$ cat src/rtl/piso_shift_tx_pkg.sv
// Shared types and helpers for the parallel-in/serial-out transmit shifter.
package piso_shift_tx_pkg;

  typedef enum logic {
    IDLE  = 1'b0,
    SHIFT = 1'b1
  } state_t;

  localparam int DEFAULT_WIDTH = 4;

  function automatic int cnt_width(input int width);
    return $clog2(width);
  endfunction

endpackage

$ cat src/rtl/piso_shift_tx_if.sv
// Word handshake and serial output bundle of piso_shift_tx.
interface piso_shift_tx_if #(
  parameter int WIDTH = piso_shift_tx_pkg::DEFAULT_WIDTH
);
  logic [WIDTH-1:0] din;
  logic             din_valid;
  logic             din_ready;
  logic             sout;
  logic             sout_valid;
  logic             sout_last;
  logic             busy;

  modport master (
    output din, din_valid,
    input  din_ready, sout, sout_valid, sout_last, busy
  );

  modport slave (
    input  din, din_valid,
    output din_ready, sout, sout_valid, sout_last, busy
  );
endinterface

$ cat src/rtl/piso_shift_tx_shifter.sv
// Shift register and bit counter: loads a word, then moves it out MSB first.
module piso_shifter
  import piso_shift_tx_pkg::*;
#(
  parameter int WIDTH = DEFAULT_WIDTH
) (
  input  logic             clk,
  input  logic             rst,
  input  logic             load,
  input  logic             shift,
  input  logic [WIDTH-1:0] din,
  output logic             msb,
  output logic             last
);

  localparam int             CW       = cnt_width(WIDTH);
  localparam logic [CW-1:0]  LAST_CNT = CW'(WIDTH - 1);

  logic [WIDTH-1:0] sreg;
  logic [CW-1:0]    cnt;

  // A load takes priority so a new word can follow the last bit with no gap.
  always_ff @(posedge clk) begin
    if (rst) begin
      sreg <= '0;
      cnt  <= '0;
    end else if (load) begin
      sreg <= din;
      cnt  <= '0;
    end else if (shift) begin
      sreg <= {sreg[WIDTH-2:0], 1'b0};
      cnt  <= cnt + CW'(1);
    end
  end

  assign msb  = sreg[WIDTH-1];
  assign last = (cnt == LAST_CNT);

endmodule

$ cat src/rtl/piso_shift_tx.sv
// Transmit shifter top: one-word hold buffer, valid/ready intake and IDLE/SHIFT FSM.
module piso_shift_tx
  import piso_shift_tx_pkg::*;
#(
  parameter int WIDTH = DEFAULT_WIDTH
) (
  input  logic           clk,
  input  logic           rst,
  piso_shift_tx_if.slave bus
);

  state_t           state;
  logic [WIDTH-1:0] hold;
  logic             hold_valid;
  logic             in_shift;
  logic             shift_msb;
  logic             shift_last;
  logic             load_now;
  logic             accept;

  assign in_shift = (state == SHIFT);
  assign load_now = hold_valid && (!in_shift || shift_last);
  // The hold slot frees in the same cycle its word moves into the shifter.
  assign bus.din_ready = !hold_valid || load_now;
  assign accept        = bus.din_valid && bus.din_ready;

  always_ff @(posedge clk) begin
    if (rst) begin
      state      <= IDLE;
      hold       <= '0;
      hold_valid <= 1'b0;
    end else begin
      if (accept) begin
        hold <= bus.din;
      end

      if (accept) begin
        hold_valid <= 1'b1;
      end else if (load_now) begin
        hold_valid <= 1'b0;
      end

      if (load_now) begin
        state <= SHIFT;
      end else if (in_shift && shift_last) begin
        state <= IDLE;
      end
    end
  end

  piso_shifter #(.WIDTH(WIDTH)) u_shifter (
    .clk   (clk),
    .rst   (rst),
    .load  (load_now),
    .shift (in_shift),
    .din   (hold),
    .msb   (shift_msb),
    .last  (shift_last)
  );

  assign bus.sout       = in_shift && shift_msb;
  assign bus.sout_valid = in_shift;
  assign bus.sout_last  = in_shift && shift_last;
  assign bus.busy       = in_shift || hold_valid;

endmodule
$ cat src/flat_wrapper.sv
// flat-port wrapper written by rule: the top's interface ports become plain ports
module piso_shift_tx_flat import piso_shift_tx_pkg::*;
#(
  parameter int WIDTH = DEFAULT_WIDTH
)
  (clk, rst, bus_din, bus_din_valid, bus_din_ready, bus_sout, bus_sout_valid, bus_sout_last, bus_busy);
  piso_shift_tx_if #(.WIDTH(WIDTH)) bus_i ();
  input  logic clk;
  input  logic rst;
  input wire logic [$bits(bus_i.din)-1:0] bus_din;
  input wire logic [$bits(bus_i.din_valid)-1:0] bus_din_valid;
  output wire logic [$bits(bus_i.din_ready)-1:0] bus_din_ready;
  output wire logic [$bits(bus_i.sout)-1:0] bus_sout;
  output wire logic [$bits(bus_i.sout_valid)-1:0] bus_sout_valid;
  output wire logic [$bits(bus_i.sout_last)-1:0] bus_sout_last;
  output wire logic [$bits(bus_i.busy)-1:0] bus_busy;
  assign bus_i.din = bus_din;
  assign bus_i.din_valid = bus_din_valid;
  assign bus_din_ready = bus_i.din_ready;
  assign bus_sout = bus_i.sout;
  assign bus_sout_valid = bus_i.sout_valid;
  assign bus_sout_last = bus_i.sout_last;
  assign bus_busy = bus_i.busy;
  piso_shift_tx #(.WIDTH(WIDTH)) u_core (.clk(clk), .rst(rst), .bus(bus_i));
endmodule
$ cat config.mk
export PLATFORM = ihp-sg13g2
export DESIGN_NAME = piso_shift_tx_flat
export DESIGN_NICKNAME = d
export VERILOG_FILES = /design/src/rtl/piso_shift_tx_pkg.sv /design/src/rtl/piso_shift_tx_if.sv /design/src/rtl/piso_shift_tx_shifter.sv /design/src/rtl/piso_shift_tx.sv /design/src/flat_wrapper.sv
export SDC_FILE = /design/constraint.sdc
export NUM_CORES = 1
export LEC_CHECK = 0
export ABC_AREA = 0
export BUFFER_PORTS_ARGS = -buffer_cell sg13g2_buf_2
export CAP_MARGIN = 0
export CORE_AREA = 17 17 80 83
export CTS_CLUSTER_SIZE = 7
export DETAILED_ROUTE_END_ITERATION = 16
export DIE_AREA = 0 0 97 100
export PLACE_DENSITY = 0.51
export SYNTH_ARGS = -nofsm -noshare
export SYNTH_HDL_FRONTEND = slang
export SYNTH_SLANG_ARGS = --single-unit
$ cat constraint.sdc
create_clock -name clk -period 1.1 [get_ports clk]
set_input_delay 0.22 -clock clk [delete_from_list [all_inputs] [get_ports clk]]
set_output_delay 0.22 -clock clk [all_outputs]
set_load 0.01 [all_outputs]
Word-level counts from Yosys, hierarchy flattened:

Index checks and enable logic that the tools add are counted.
Widths: inputs -> output; s select.

* flip-flop bits (word level): 12
* latch bits: 0
* bits in writable memories: 0
* memory bits (read-only): 0
* input port bits: 7
* output and inout bits: 5
* memories: 0

* add/sub/neg operators: 1
* multipliers: 0
* div/mod/pow operators: 0
* magnitude comparators: 0
* equal/unequal tests: 1
* shift-type cells: 0
* multiplexer cells: 6
* bitwise logic cells: 0
* reductions and logical operators: 13

Operators by type and width (number)
* $mux 4: 2
* $reduce_bool 2->1: 3
* $logic_and 1x1->1: 4
* $mux 1: 4
* $logic_or 1x1->1: 3
* $add 2x1->2 const B: 1
* $eq 2x2->1 const B: 1
* $logic_not 1->1: 2
* $reduce_or 2->1: 1

Longest topological paths before layout:

Gate-level depths: netlist of run 1.

* depth in word-level cells: 6
* gate-level depth with buffers: 4
* mapped depth without buffers: 3

By module:

Synthesis of run 1 repeated with hierarchy kept, for this count alone.

* cell total of the unflattened synthesis: 62
* area total of the unflattened synthesis: 1124.9 sq um

By module, submodules not included
* piso_shift_tx: instances 1, cells each 32, area each 571.5 sq um
* piso_shifter: instances 1, cells each 30, area each 553.4 sq um

Least setup slack after synthesis of run 1:

Ideal clock, no wire load.

* kind: register to register
* start: reg u_core.u_shifter.cnt[0]
* end: reg u_core.hold[0]
* arrival time: 0.632 ns
* required time: 0.978 ns
* setup slack: 0.347 ns
* stages on the path, launching flop included: 4
* path buffers: 0
* cell sequence: dfrbpq_1 nand2_2 a21oi_2 mux2_1

* longest elaborated chain between the ends: 5

Ends and longest elaborated chain
* from (decl): RTL line piso_shift_tx_shifter.sv:20 `logic [CW-1:0] cnt;`
* from (signal assigned): RTL line piso_shift_tx_shifter.sv:32 `cnt <= cnt + CW'(1);`
* $eq 2x2->1: RTL line piso_shift_tx_shifter.sv:37 `assign last = (cnt == LAST_CNT);`
* $logic_or 1x1->1: RTL line piso_shift_tx.sv:22 `assign load_now = hold_valid && (!in_shift || shift_last);`
* $logic_and 1x1->1: RTL line piso_shift_tx.sv:22
* $logic_or 1x1->1: RTL line piso_shift_tx.sv:24 `assign bus.din_ready = !hold_valid || load_now;`
* $logic_and 1x1->1: RTL line piso_shift_tx.sv:25 `assign accept = bus.din_valid && bus.din_ready;`
* to (signal assigned): RTL line piso_shift_tx.sv:34 `hold <= bus.din;`
* to (decl): RTL line piso_shift_tx.sv:13 `logic [WIDTH-1:0] hold;`

Every way passes these cells.
A chain may end at the register's enable or synchronous reset.

Worst setup path after layout of run 1:

* start: reg u_core.state, in the netlist u_core.bus.sout_valid
* end: out bus_sout

* longest elaborated chain between the ends: 1

Ends and longest elaborated chain
* from (decl): RTL line piso_shift_tx.sv:12 `state_t state;`
* from (signal assigned): RTL line piso_shift_tx.sv:29 `state <= IDLE;`
* from (signal assigned): RTL line piso_shift_tx.sv:44 `state <= SHIFT;`
* from (signal assigned): RTL line piso_shift_tx.sv:46 `state <= IDLE;`
* $logic_and 1x1->1: RTL line piso_shift_tx.sv:61 `assign bus.sout = in_shift && shift_msb;`
* to (decl): RTL line flat_wrapper.sv:13 `output wire logic [$bits(bus_i.sout)-1:0] bus_sout;`

Every way passes these cells.

==> qor.csv, run 1 <==
stage,metric,value,unit
route,Pre-antenna DRT Iters,4,
sta,final worst slack,0.0859,ns
critical_path,r2r setup slk,0.24,ns
synth,post-synth top area cell,dfrbpq_1,
critical_path,Max Fanout on Critical Path,8,
clock_tree,Max clock buf depth,2,
die,Initial Utilization,31.7,%
critical_path,Arrival @ worst endpoint,0.79,ns
synth,ranking of synthesized cells by area,"dfrbpq_1 49%, mux2_1 7.6%, nor2b_1 7.6%",
finish,n_diodes,0,
critical_path,crit path capture type,output pin,
die,Core Region,0.00377,sq mm
clock_tree,cts repair resizes,0,
sta,fin. max-slew vios,0,
hold_path,hold_sp,bus_din_valid,
placement,PortBufs,11,
route,WL/cell,18.9,um
synth,ys flop type,dfrbpq_1,
placement,placed cell area,0.00137,sq mm
clock_tree,CTS H-tree depth,1,
sta,post-route minimum period,1.01,ns
grt,largest net degree at the start of global routing,9,
synth,Synth cell types,21,
synth,Yosys warning count,1,
critical_path,R2R depth,4,
critical_path,R2R Path End,u_core.u_shifter.sreg[2],
sta,RSZ-0062 raised after global routing,false,
placement,Post-DP HPWL,1500,um
route,DRC,0,
die,row count,16,
flow_run,MaxCap Viol Count,0,
finish,nets,108,
critical_path,"Data required, critical path",0.88,ns
grt,initial antenna violation count,0,
route,via count,533,
route,drt via density,5.38,
clock_tree,CTS sink count,12,
placement,Final GP Congestion,0.475,
finish,layout cell share with drive strength beyond 1,18.2,%
power,Pleak,0.150,uW
finish,Post-Route Utilization,37.2,%
hold_path,Hold EP,u_core.hold_valid,
sta,final hold viol count,0,
synth,Post-Syn Instances,72,
clock_tree,clock root cell,buf_2,
grt,GRT Total Usage,3.16,%
clock_tree,CTS Hold Bufs,0,
sta,relative slew slack,94.2,%
synth,most common cell in the netlist,dfrbpq_1,
sta,post-route setup TNS,0,ns
power,pwr/cell area,603,mW/mm^2
die,Chip Height,100,um
critical_path,WS Path Type,reg -> out,
sta,Fmax,986,MHz
route,Routed Antenna Nets,0,
finish,Finished Cell Area,0.00140,sq mm
die,IO Count,12,
grt,vias in the first global route,550,
hold_path,HP Class,in -> reg,
route,initial drt markers,36,
power,VDD IR-drop max,3.69,mV
die,Die ar.,0.00970,sq mm
synth,most frequent cells after synthesis,"12 x dfrbpq_1, 10 x nor2b_1, 7 x nand3_1",
hold_path,Min-Delay Path Depth,3,
critical_path,Worst R2R Start,u_core.bus.sout_valid,
critical_path,Startpoint Class,flop,
run_status,run status,finished clean,
clock_tree,CTS tree,built,
sta,Tcrit/Tclk final,92.2,%
grt,gr ovfl total,0,
synth,synthesized area,0.00120,sq mm
synth,sequential cell area fraction in the yosys report,49.1,%
clock_tree,CTS Buf Count,3,
route,Total Wirelength,1870,um
sta,max-fanout violation count,0,
die,die width,97,um
sta,# setup viols final,0,
grt,first-pass GRT wire length,3090,um
finish,Layout Area Growth over Synthesis,17.3,%
clock_tree,clk slew on worst S/H paths,0.07,ns
placement,Placement Setup Slack,0.250,ns
synth,Avg Inst Size Synth,16.6,sq um
die,# Taps,0,
power,Design Power,847,uW
clock_tree,"Clk Latency, worst-skew pair",0.17,ns
sta,Worst-Margin Slew,0.147,ns
finish,Fill cells,255,
sta,final setup skew,0.000898,ns
clock_tree,number of setup buffers added after CTS,0,
synth,Synth Register Bits,12,
synth,share of the synthesized area in the top cell type,49.1,%
## kinds of logic after synthesis
family	synth area share, %
XOR/XNOR	1.21
other	0.606
AND/OR/NAND/NOR	25.2
multiplexers	7.58
AO/OA/AOI/OAI	11.1
flip-flops	49.1
buffers and inverters	5.30
## worst max path at each step
stage | from | to | depth (start not counted)
after global routing | u_core.bus.sout_valid | bus_sout | 3
after floorplan | u_core.u_shifter.cnt[0] | u_core.hold[0] | 3
after CTS | u_core.u_shifter.cnt[0] | bus_sout_last | 4
after detailed placement | u_core.bus.sout_valid | u_core.u_shifter.sreg[3] | 4
final | u_core.bus.sout_valid | bus_sout | 3
after global placement | u_core.bus.sout_valid | u_core.u_shifter.sreg[2] | 4
## layout make-up
| type | instances | area (sq um) | area share [%] |
|---|---|---|---|
| sequential | 12 | 591 | 42.1 |
| timing repair buffer | 17 | 143 | 10.2 |
| tie | 12 | 87.1 | 6.20 |
| inverter | 3 | 16.3 | 1.16 |
| clock buffer | 3 | 27.2 | 1.94 |
| multi-input combinational | 52 | 539 | 38.4 |
## per-layer routing
metal   wire [um]  track usage, %  up-vias
Metal1          -               -      292
Metal2        955            8.04      231
Metal3        862            5.05       10
Metal4         49               0        0
Metal5          0               0        -
## metrics by stage
step / hold slack (ns) / cells
5_1_grt: 0.227 / 99
3_5_place_dp: 0.293 / 96
3_3_place_gp: 0.289 / 96
4_1_cts: 0.240 / 99
6_report: 0.240 / 99
2_1_floorplan: 0.271 / 83
## worst max-delay path: stages (launching register included)
cell      delay [ns]
dfrbpq_1        0.25
buf_1           0.18
and2_1          0.12
buf_2           0.08
## registers in the layout, indices dropped and copies added, names as in the netlist
register / flops
u_core.u_shifter.sreg: 4
u_core.u_shifter.cnt: 2
u_core.hold: 4
u_core.hold_valid: 1
u_core.bus.sout_valid: 1
## cells in the final DEF, fill, tap and decap left out
master | synthesis | final
dfrbpq_1 | 12 | 10
and2_1 | 2 | 2
nand2_1 | 3 | 3
a21oi_2 | 1 | 1
buf_2 | 2 | 14
inv_1 | 3 | 3
a21o_1 | 3 | 3
nor2b_1 | 10 | 10
buf_1 | 0 | 6
nand2_2 | 1 | 1
nand3_1 | 7 | 7
o21ai_1 | 2 | 2
a22oi_1 | 1 | 1
nand3b_1 | 2 | 2
mux2_1 | 5 | 5
dfrbpq_2 | 0 | 2
a221oi_1 | 1 | 1
tiehi | 1 | 12
nand2b_1 | 3 | 3
a21oi_1 | 4 | 4
xor2_1 | 1 | 1
nor2_1 | 6 | 6
## power by group
part	total [uW]	internal, uW	switching [uW]
registers	623	612	11.1
clock network	145	54.7	90.0
logic	79.0	41.2	37.8
(Power assumes the default switching activity.)
==> run 2, diff against run 1 <==
CORE_AREA = 18 18 81 84   (was 17 17 80 83)
DIE_AREA = 0 0 99 102   (was 0 0 97 100)
clock period = 1.3 ns   (was 1.1 ns; I/O delays follow)
==> run 2 against run 1 <==
Effect of this change:
- count of clock-buffer cells in the layout stayed put
- final cell count is 1.0% lower
- register-to-register slack better by 0.11 ns
- design area is 0.65% lower
- sequential power is 16% lower
- worst hold slack better by 0.0025 ns
- die area is 4.1% higher
- worst setup slack better by 0.058 ns
- critical path depth is 1 higher
- flip-flop and latch count stayed put
- combinational power is 15% lower
- critical endpoint is now bus_sout_last
- largest cell class unchanged
- largest power group unchanged
- highest routed layer unchanged
==> qor.csv, run 2 (synthesis results as in run 1) <==
stage,metric,value,unit,change
run_status,run status,finished clean,,
sta,RSZ-0062 raised after global routing,false,,
grt,gr ovfl total,0,,unchanged
critical_path,Worst path top cell family by delay,buffers and inverters,,
sta,Worst-Margin Slew,0.165,ns,+0.0183 ns
critical_path,CP Cell Sequence,"buf_1, inv_1, nor2_1, buf_2",,
critical_path,"Max stage delay cell, worst path",dfrbpq_1,,
finish,Largest regs,"u_core.hold (4), u_core.u_shifter.sreg (4), u_core.u_shifter.cnt (2)",,
finish,Multi-input gate area,539,sq um,unchanged
sta,Fmax,865,MHz,
clock_tree,CTS H-tree depth,1,,unchanged
finish,register area,588,sq um,-0.61%
finish,nets,107,,-0.93%
placement,Post-DP HPWL,1430,um,-4.6%
critical_path,Startpoint Class,flop,,
finish,"most common cell after layout, fill and taps aside",buf_2,,
critical_path,r2r setup slk,0.35,ns,+0.11 ns
clock_tree,Max clock buf depth,2,,unchanged
route,Total Wirelength,1890,um,+1.2%
power,Design Power,717,uW,-15%
sta,final hold slack,0.242,ns,+0.00250 ns
route,drt via density,5.29,,-1.8%
critical_path,Critical Path Max Stage Delay,0.27,ns,+0.02 ns
finish,layout cell share with drive strength beyond 1,17.3,%,-0.83 points
route,DRC,0,,unchanged
sta,final hold viol count,0,,unchanged
die,IO Count,12,,unchanged
finish,n_diodes,0,,unchanged
route,Pre-antenna DRT Iters,4,,unchanged
critical_path,WS Path Type,reg -> out,,
sta,Tcrit/Tclk final,88.9,%,
clock_tree,clk slew on worst S/H paths,0.07,ns,about the same
sta,post-route minimum period,1.16,ns,
clock_tree,clock root cell,buf_2,,
clock_tree,CTS Buf Count,3,,unchanged
critical_path,CP bufs+invs,3,,+1
sta,post-route setup TNS,0,ns,unchanged
power,Pleak,0.166,uW,+10%
critical_path,Arrival @ worst endpoint,0.90,ns,+0.11 ns
die,Core Region,0.00401,sq mm,+6.2%
sta,max-fanout violation count,0,,unchanged
route,Routed Antenna Nets,0,,unchanged
clock_tree,"Clk Latency, worst-skew pair",0.17,ns,about the same
finish,Fill cells,271,,+6.3%
clock_tree,CTS sink count,12,,unchanged
die,row count,17,,+1
grt,vias in the first global route,543,,-1.3%
finish,most frequent cells in the layout,"15 x buf_2, 12 x dfrbpq_1, 12 x tiehi",,
placement,Final GP Congestion,0.470,,-1.0%
flow_run,MaxCap Viol Count,0,,unchanged
route,WL/cell,19.3,um,+2.2%
sta,# setup viols final,0,,unchanged
hold_path,HP Class,in -> reg,,
die,Die ar.,0.0101,sq mm,+4.1%
die,Initial Utilization,29.9,%,-1.9 points
grt,initial antenna violation count,0,,unchanged
route,initial drt markers,51,,+42%
power,pwr/cell area,514,mW/mm^2,-15%
clock_tree,CTS Hold Bufs,0,,unchanged
clock_tree,number of setup buffers added after CTS,0,,unchanged
placement,PortBufs,11,,unchanged
critical_path,"Data required, critical path",1.04,ns,+0.16 ns
grt,largest net degree at the start of global routing,9,,unchanged
critical_path,Max Fanout on Critical Path,8,,unchanged
finish,Layout Area Growth over Synthesis,16.5,%,
die,# Taps,0,,unchanged
clock_tree,CTS tree,built,,
sta,final setup skew,0.000889,ns,-0.00000908 ns
critical_path,crit path capture type,output pin,,
power,VDD IR-drop max,3.15,mV,-15%
die,die width,99,um,+2.1%
route,via count,518,,-2.8%
grt,GRT Total Usage,2.97,%,-0.19 points
sta,relative slew slack,93.4,%,-0.73 points
clock_tree,cts repair resizes,0,,unchanged
die,Chip Height,102,um,+2.0%
sta,fin. max-slew vios,0,,unchanged
grt,first-pass GRT wire length,3230,um,+4.4%
==> run 2: changes by cell type in the layout (fill, tap and decap cells not counted) <==
cell	change
dfrbpq_1	+2
buf_2	+1
buf_1	-2
dfrbpq_2	-2
==> run 2: per-layer routing <==
| layer | up-vias | global-route usage, % | wire length (um) |
|---|---|---|---|
| Metal4 | 0 | 0.0940 | 14 |
| Metal3 | 6 | 5.43 | 947 |
| Metal5 | - | 0 | 0 |
| Metal1 | 289 | - | - |
| Metal2 | 223 | 6.44 | 929 |
==> run 2: layout make-up <==
class / instances / share of cell area [%]
timing repair buffer: 16 / 9.88
sequential: 12 / 42.1
multi-input combinational: 52 / 38.6
tie: 12 / 6.24
clock buffer: 3 / 1.95
inverter: 3 / 1.17
==> run 2: final timing paths <==
path	from	to	cells after the start
worst max register to register	u_core.u_shifter.cnt[0]	u_core.hold[1]	4
worst max-delay path	u_core.bus.sout_valid	bus_sout_last	4
worst min register to register	u_core.u_shifter.sreg[0]	u_core.u_shifter.sreg[0]	2
worst min-delay path	rst	u_core.hold_valid	2
==> run 2: power breakdown <==
group | total, uW | internal [uW] | switching [uW]
clock | 123 | 46.4 | 76.4
combinational | 67.3 | 34.7 | 32.5
sequential | 526 | 517 | 9.68
total | 717 | 598 | 119
==> run 2: worst reg2reg max path, delay by kind of cell, from the launching register on <==
family                 cells  stage delay (ns)
AOI/OAI and AO/OA          1             0.15
buffers and inverters      1             0.14
DFF                        1             0.25
muxes                      1             0.19
and+or+nand+nor            1             0.12
==> run 2: per-stage QoR <==
| step | utilization, % | instances | area, sq um | worst slack [ns] |
|---|---|---|---|---|
| CTS | 34.8 | 98 | 1400 | 0.133 |
| detailed placement | 34.1 | 95 | 1370 | 0.345 |
| global placement | 34.1 | 95 | 1370 | 0.370 |
| finish | 34.8 | 98 | 1400 | 0.144 |
| floorplan | - | 83 | 1280 | 0.543 |
| global route | 34.8 | 98 | 1400 | 0.0588 |
==> run 3, diff against run 2 <==
--- a/config.mk
+++ b/config.mk
@@ -7,5 +7,4 @@
 export LEC_CHECK = 0
 export ABC_AREA = 0
-export BUFFER_PORTS_ARGS = -buffer_cell sg13g2_buf_2
 export CAP_MARGIN = 0
 export CORE_AREA = 18 18 81 84
@@ -13,5 +12,6 @@
 export DETAILED_ROUTE_END_ITERATION = 16
 export DIE_AREA = 0 0 99 102
-export PLACE_DENSITY = 0.51
+export DONT_BUFFER_PORTS = 1
+export PLACE_DENSITY = 0.47
 export SYNTH_ARGS = -nofsm -noshare
 export SYNTH_HDL_FRONTEND = slang
==> constraint.sdc (replaced) <==
create_clock -name clk -period 1.3 [get_ports clk]
set_input_delay 0.26 -clock clk [delete_from_list [all_inputs] [get_ports clk]]
set_output_delay 0.26 -clock clk [all_outputs]
set_load 0.05 [all_outputs]
==> run 3 against run 2 <==
Effect of this change:
- worst hold slack got worse by 0.11 ns
- critical path depth fell by 1
- utilization down 2.5 points
- largest cell class unchanged
- highest routed layer is now Metal3
==> qor.csv, run 3 (synthesis results as in run 1) <==
stage,metric,value,unit,change
run_status,run status,finished clean,,
critical_path,R2R depth,4,,unchanged
critical_path,Crit path depth,3,,-1
grt,largest net degree at the start of global routing,19,,+10
die,IO Count,12,,unchanged
critical_path,Worst path top cell family by delay,simple AND/OR/NAND/NOR gates,,
die,die width,99,um,unchanged
clock_tree,clock root cell,buf_2,,
finish,most frequent cells in the layout,"12 x dfrbpq_1, 12 x tiehi, 10 x nor2b_1",,
route,WL/cell,20.8,um,+7.9%
grt,vias in the first global route,480,,-12%
power,Clk network pwr share,17.2,%,about the same
route,Routed Antenna Nets,0,,unchanged
sta,max-fanout violation count,0,,unchanged
sta,final setup skew,0.000348,ns,-0.000542 ns
sta,relative slew slack,87.1,%,-6.3 points
sta,fin. max-slew vios,0,,unchanged
finish,layout cell share with drive strength beyond 1,6.90,%,-10 points
sta,final worst slack,0.135,ns,-0.00950 ns
route,initial drt markers,24,,-53%
critical_path,crit path capture type,output pin,,
sta,Tcrit/Tclk final,89.6,%,+0.73 points
sta,post-route minimum period,1.17,ns,+0.00950 ns
sta,Fmax,858,MHz,-0.82%
placement,Placement Setup Slack,0.323,ns,-0.0220 ns
critical_path,Startpoint Class,flop,,
critical_path,WS Path Type,reg -> out,,
clock_tree,clk slew on worst S/H paths,0.07,ns,about the same
sta,final hold viol count,0,,unchanged
die,Initial Utilization,29.9,%,unchanged
grt,initial antenna violation count,0,,unchanged
power,NetSw,121,uW,+1.7%
critical_path,Worst R2R Start,u_core.u_shifter.cnt[0],,
die,row count,17,,unchanged
die,Die ar.,0.0101,sq mm,unchanged
critical_path,"Data required, critical path",1.04,ns,about the same
clock_tree,cts repair resizes,0,,unchanged
critical_path,R2R Path End,u_core.hold_valid,,
placement,Final GP Congestion,0.460,,-2.1%
power,Flop pwr share,74.0,%,+0.5 points
clock_tree,"Clk Latency, worst-skew pair",0.17,ns,about the same
sta,# setup viols final,0,,unchanged
critical_path,Critical Path Max Stage Delay,0.29,ns,+0.02 ns
clock_tree,CTS tree,built,,
finish,Multi-input gate area,539,sq um,unchanged
clock_tree,CTS Hold Bufs,0,,unchanged
sta,Worst-Margin Slew,0.323,ns,+0.158 ns
grt,GRT Total Usage,2.68,%,-0.29 points
finish,nets,96,,-10%
die,Core Region,0.00401,sq mm,unchanged
power,P_int,590,uW,-1.3%
power,Comb power frac,8.8,%,-0.6 points
clock_tree,CTS H-tree depth,1,,unchanged
placement,Post-DP HPWL,1390,um,-3.1%
critical_path,Arrival @ worst endpoint,0.91,ns,about the same
route,drt via density,5.22,,-1.3%
finish,Layout Area Growth over Synthesis,8.18,%,
finish,n_diodes,0,,unchanged
hold_path,HP Class,in -> reg,,
clock_tree,Max clock buf depth,2,,unchanged
sta,RSZ-0062 raised after global routing,false,,
die,Chip Height,102,um,unchanged
placement,PortBufs,0,,-11
critical_path,r2r setup slk,0.31,ns,-0.04 ns
power,Pleak,0.170,uW,+2.4%
grt,first-pass GRT wire length,2840,um,-12%
route,Total Wirelength,1810,um,-4.2%
flow_run,MaxCap Viol Count,0,,unchanged
route,Pre-antenna DRT Iters,4,,unchanged
power,pwr/cell area,549,mW/mm^2,+6.8%
power,Net Sw Frac,17.0,%,+0.42 points
finish,Fill cells,281,,+3.7%
clock_tree,CTS Buf Count,3,,unchanged
sta,post-route setup TNS,0,ns,unchanged
finish,register area,588,sq um,unchanged
critical_path,Max Fanout on Critical Path,7,,-1
power,VDD IR-drop max,4.45,mV,+41%
route,via count,454,,-12%
critical_path,CP bufs+invs,1,,-2
grt,gr ovfl total,0,,unchanged
clock_tree,number of setup buffers added after CTS,0,,unchanged
critical_path,"Max stage delay cell, worst path",nand2_1,,
finish,Largest regs,"u_core.hold (4), u_core.u_shifter.sreg (4), u_core.u_shifter.cnt (2)",,
route,DRC,0,,unchanged
critical_path,CP Cell Sequence,"nand2_2, buf_1, nand2_1",,
critical_path,Worst Setup SP,u_core.u_shifter.cnt[0],,
critical_path,worst setup path endpoint,bus_din_ready,,
die,# Taps,0,,unchanged
clock_tree,CTS sink count,12,,unchanged
[run 3: changes by cell type in the layout (fill, tap and decap cells not counted)]
cell   delta
buf_2    -11
[run 3: worst min-delay path by stage]
stage                                  start                       end  slack [ns]  cells after the start
floorplan           u_core.u_shifter.sreg[0]  u_core.u_shifter.sreg[0]        0.27                      2
global placement    u_core.u_shifter.sreg[0]  u_core.u_shifter.sreg[0]        0.29                      2
detailed placement  u_core.u_shifter.sreg[0]  u_core.u_shifter.sreg[0]        0.29                      2
CTS                                      rst  u_core.u_shifter.sreg[0]        0.13                      1
global route                             rst  u_core.u_shifter.sreg[0]        0.12                      1
finish                                   rst  u_core.u_shifter.sreg[0]        0.14                      1
[run 3: layout make-up]
cell class	instances	share of cell area, %
Clock buffer	3	2.10
Inverter	3	1.26
Timing Repair Buffer	5	2.94
Tie cell	12	6.72
Sequential cell	12	45.4
Multi-Input combinational cell	52	41.6
[run 3: power by group through the flow]
stage / registers, uW / logic, uW / clock network [uW]
final: 526 / 62.6 / 122
after floorplan: 537 / 58.9 / 0
after global routing: 526 / 68.8 / 138
after detailed placement: 536 / 63.3 / 0
after global placement: 535 / 62.4 / 0
after CTS: 525 / 63.6 / 129
[run 3: routing by layer]
layer | track usage, % | wire length, um
Metal2 | 6.68 | 995
Metal3 | 4.27 | 814
Metal4 | 0 | 0
Metal5 | 0 | 0
[run 3: metrics by stage]
| stage | util [%] | instances | instance area (sq um) | power [uW] | hold WS, ns |
|---|---|---|---|---|---|
| 5_1_grt | 32.3 | 87 | 1300 | 733 | 0.123 |
| 4_1_cts | 32.3 | 87 | 1300 | 718 | 0.130 |
| 3_5_place_dp | 31.6 | 84 | 1270 | 599 | 0.294 |
| 2_1_floorplan | - | 83 | 1280 | 596 | 0.271 |
| 6_report | 32.3 | 87 | 1300 | 711 | 0.135 |
| 3_3_place_gp | 31.6 | 84 | 1270 | 598 | 0.290 |
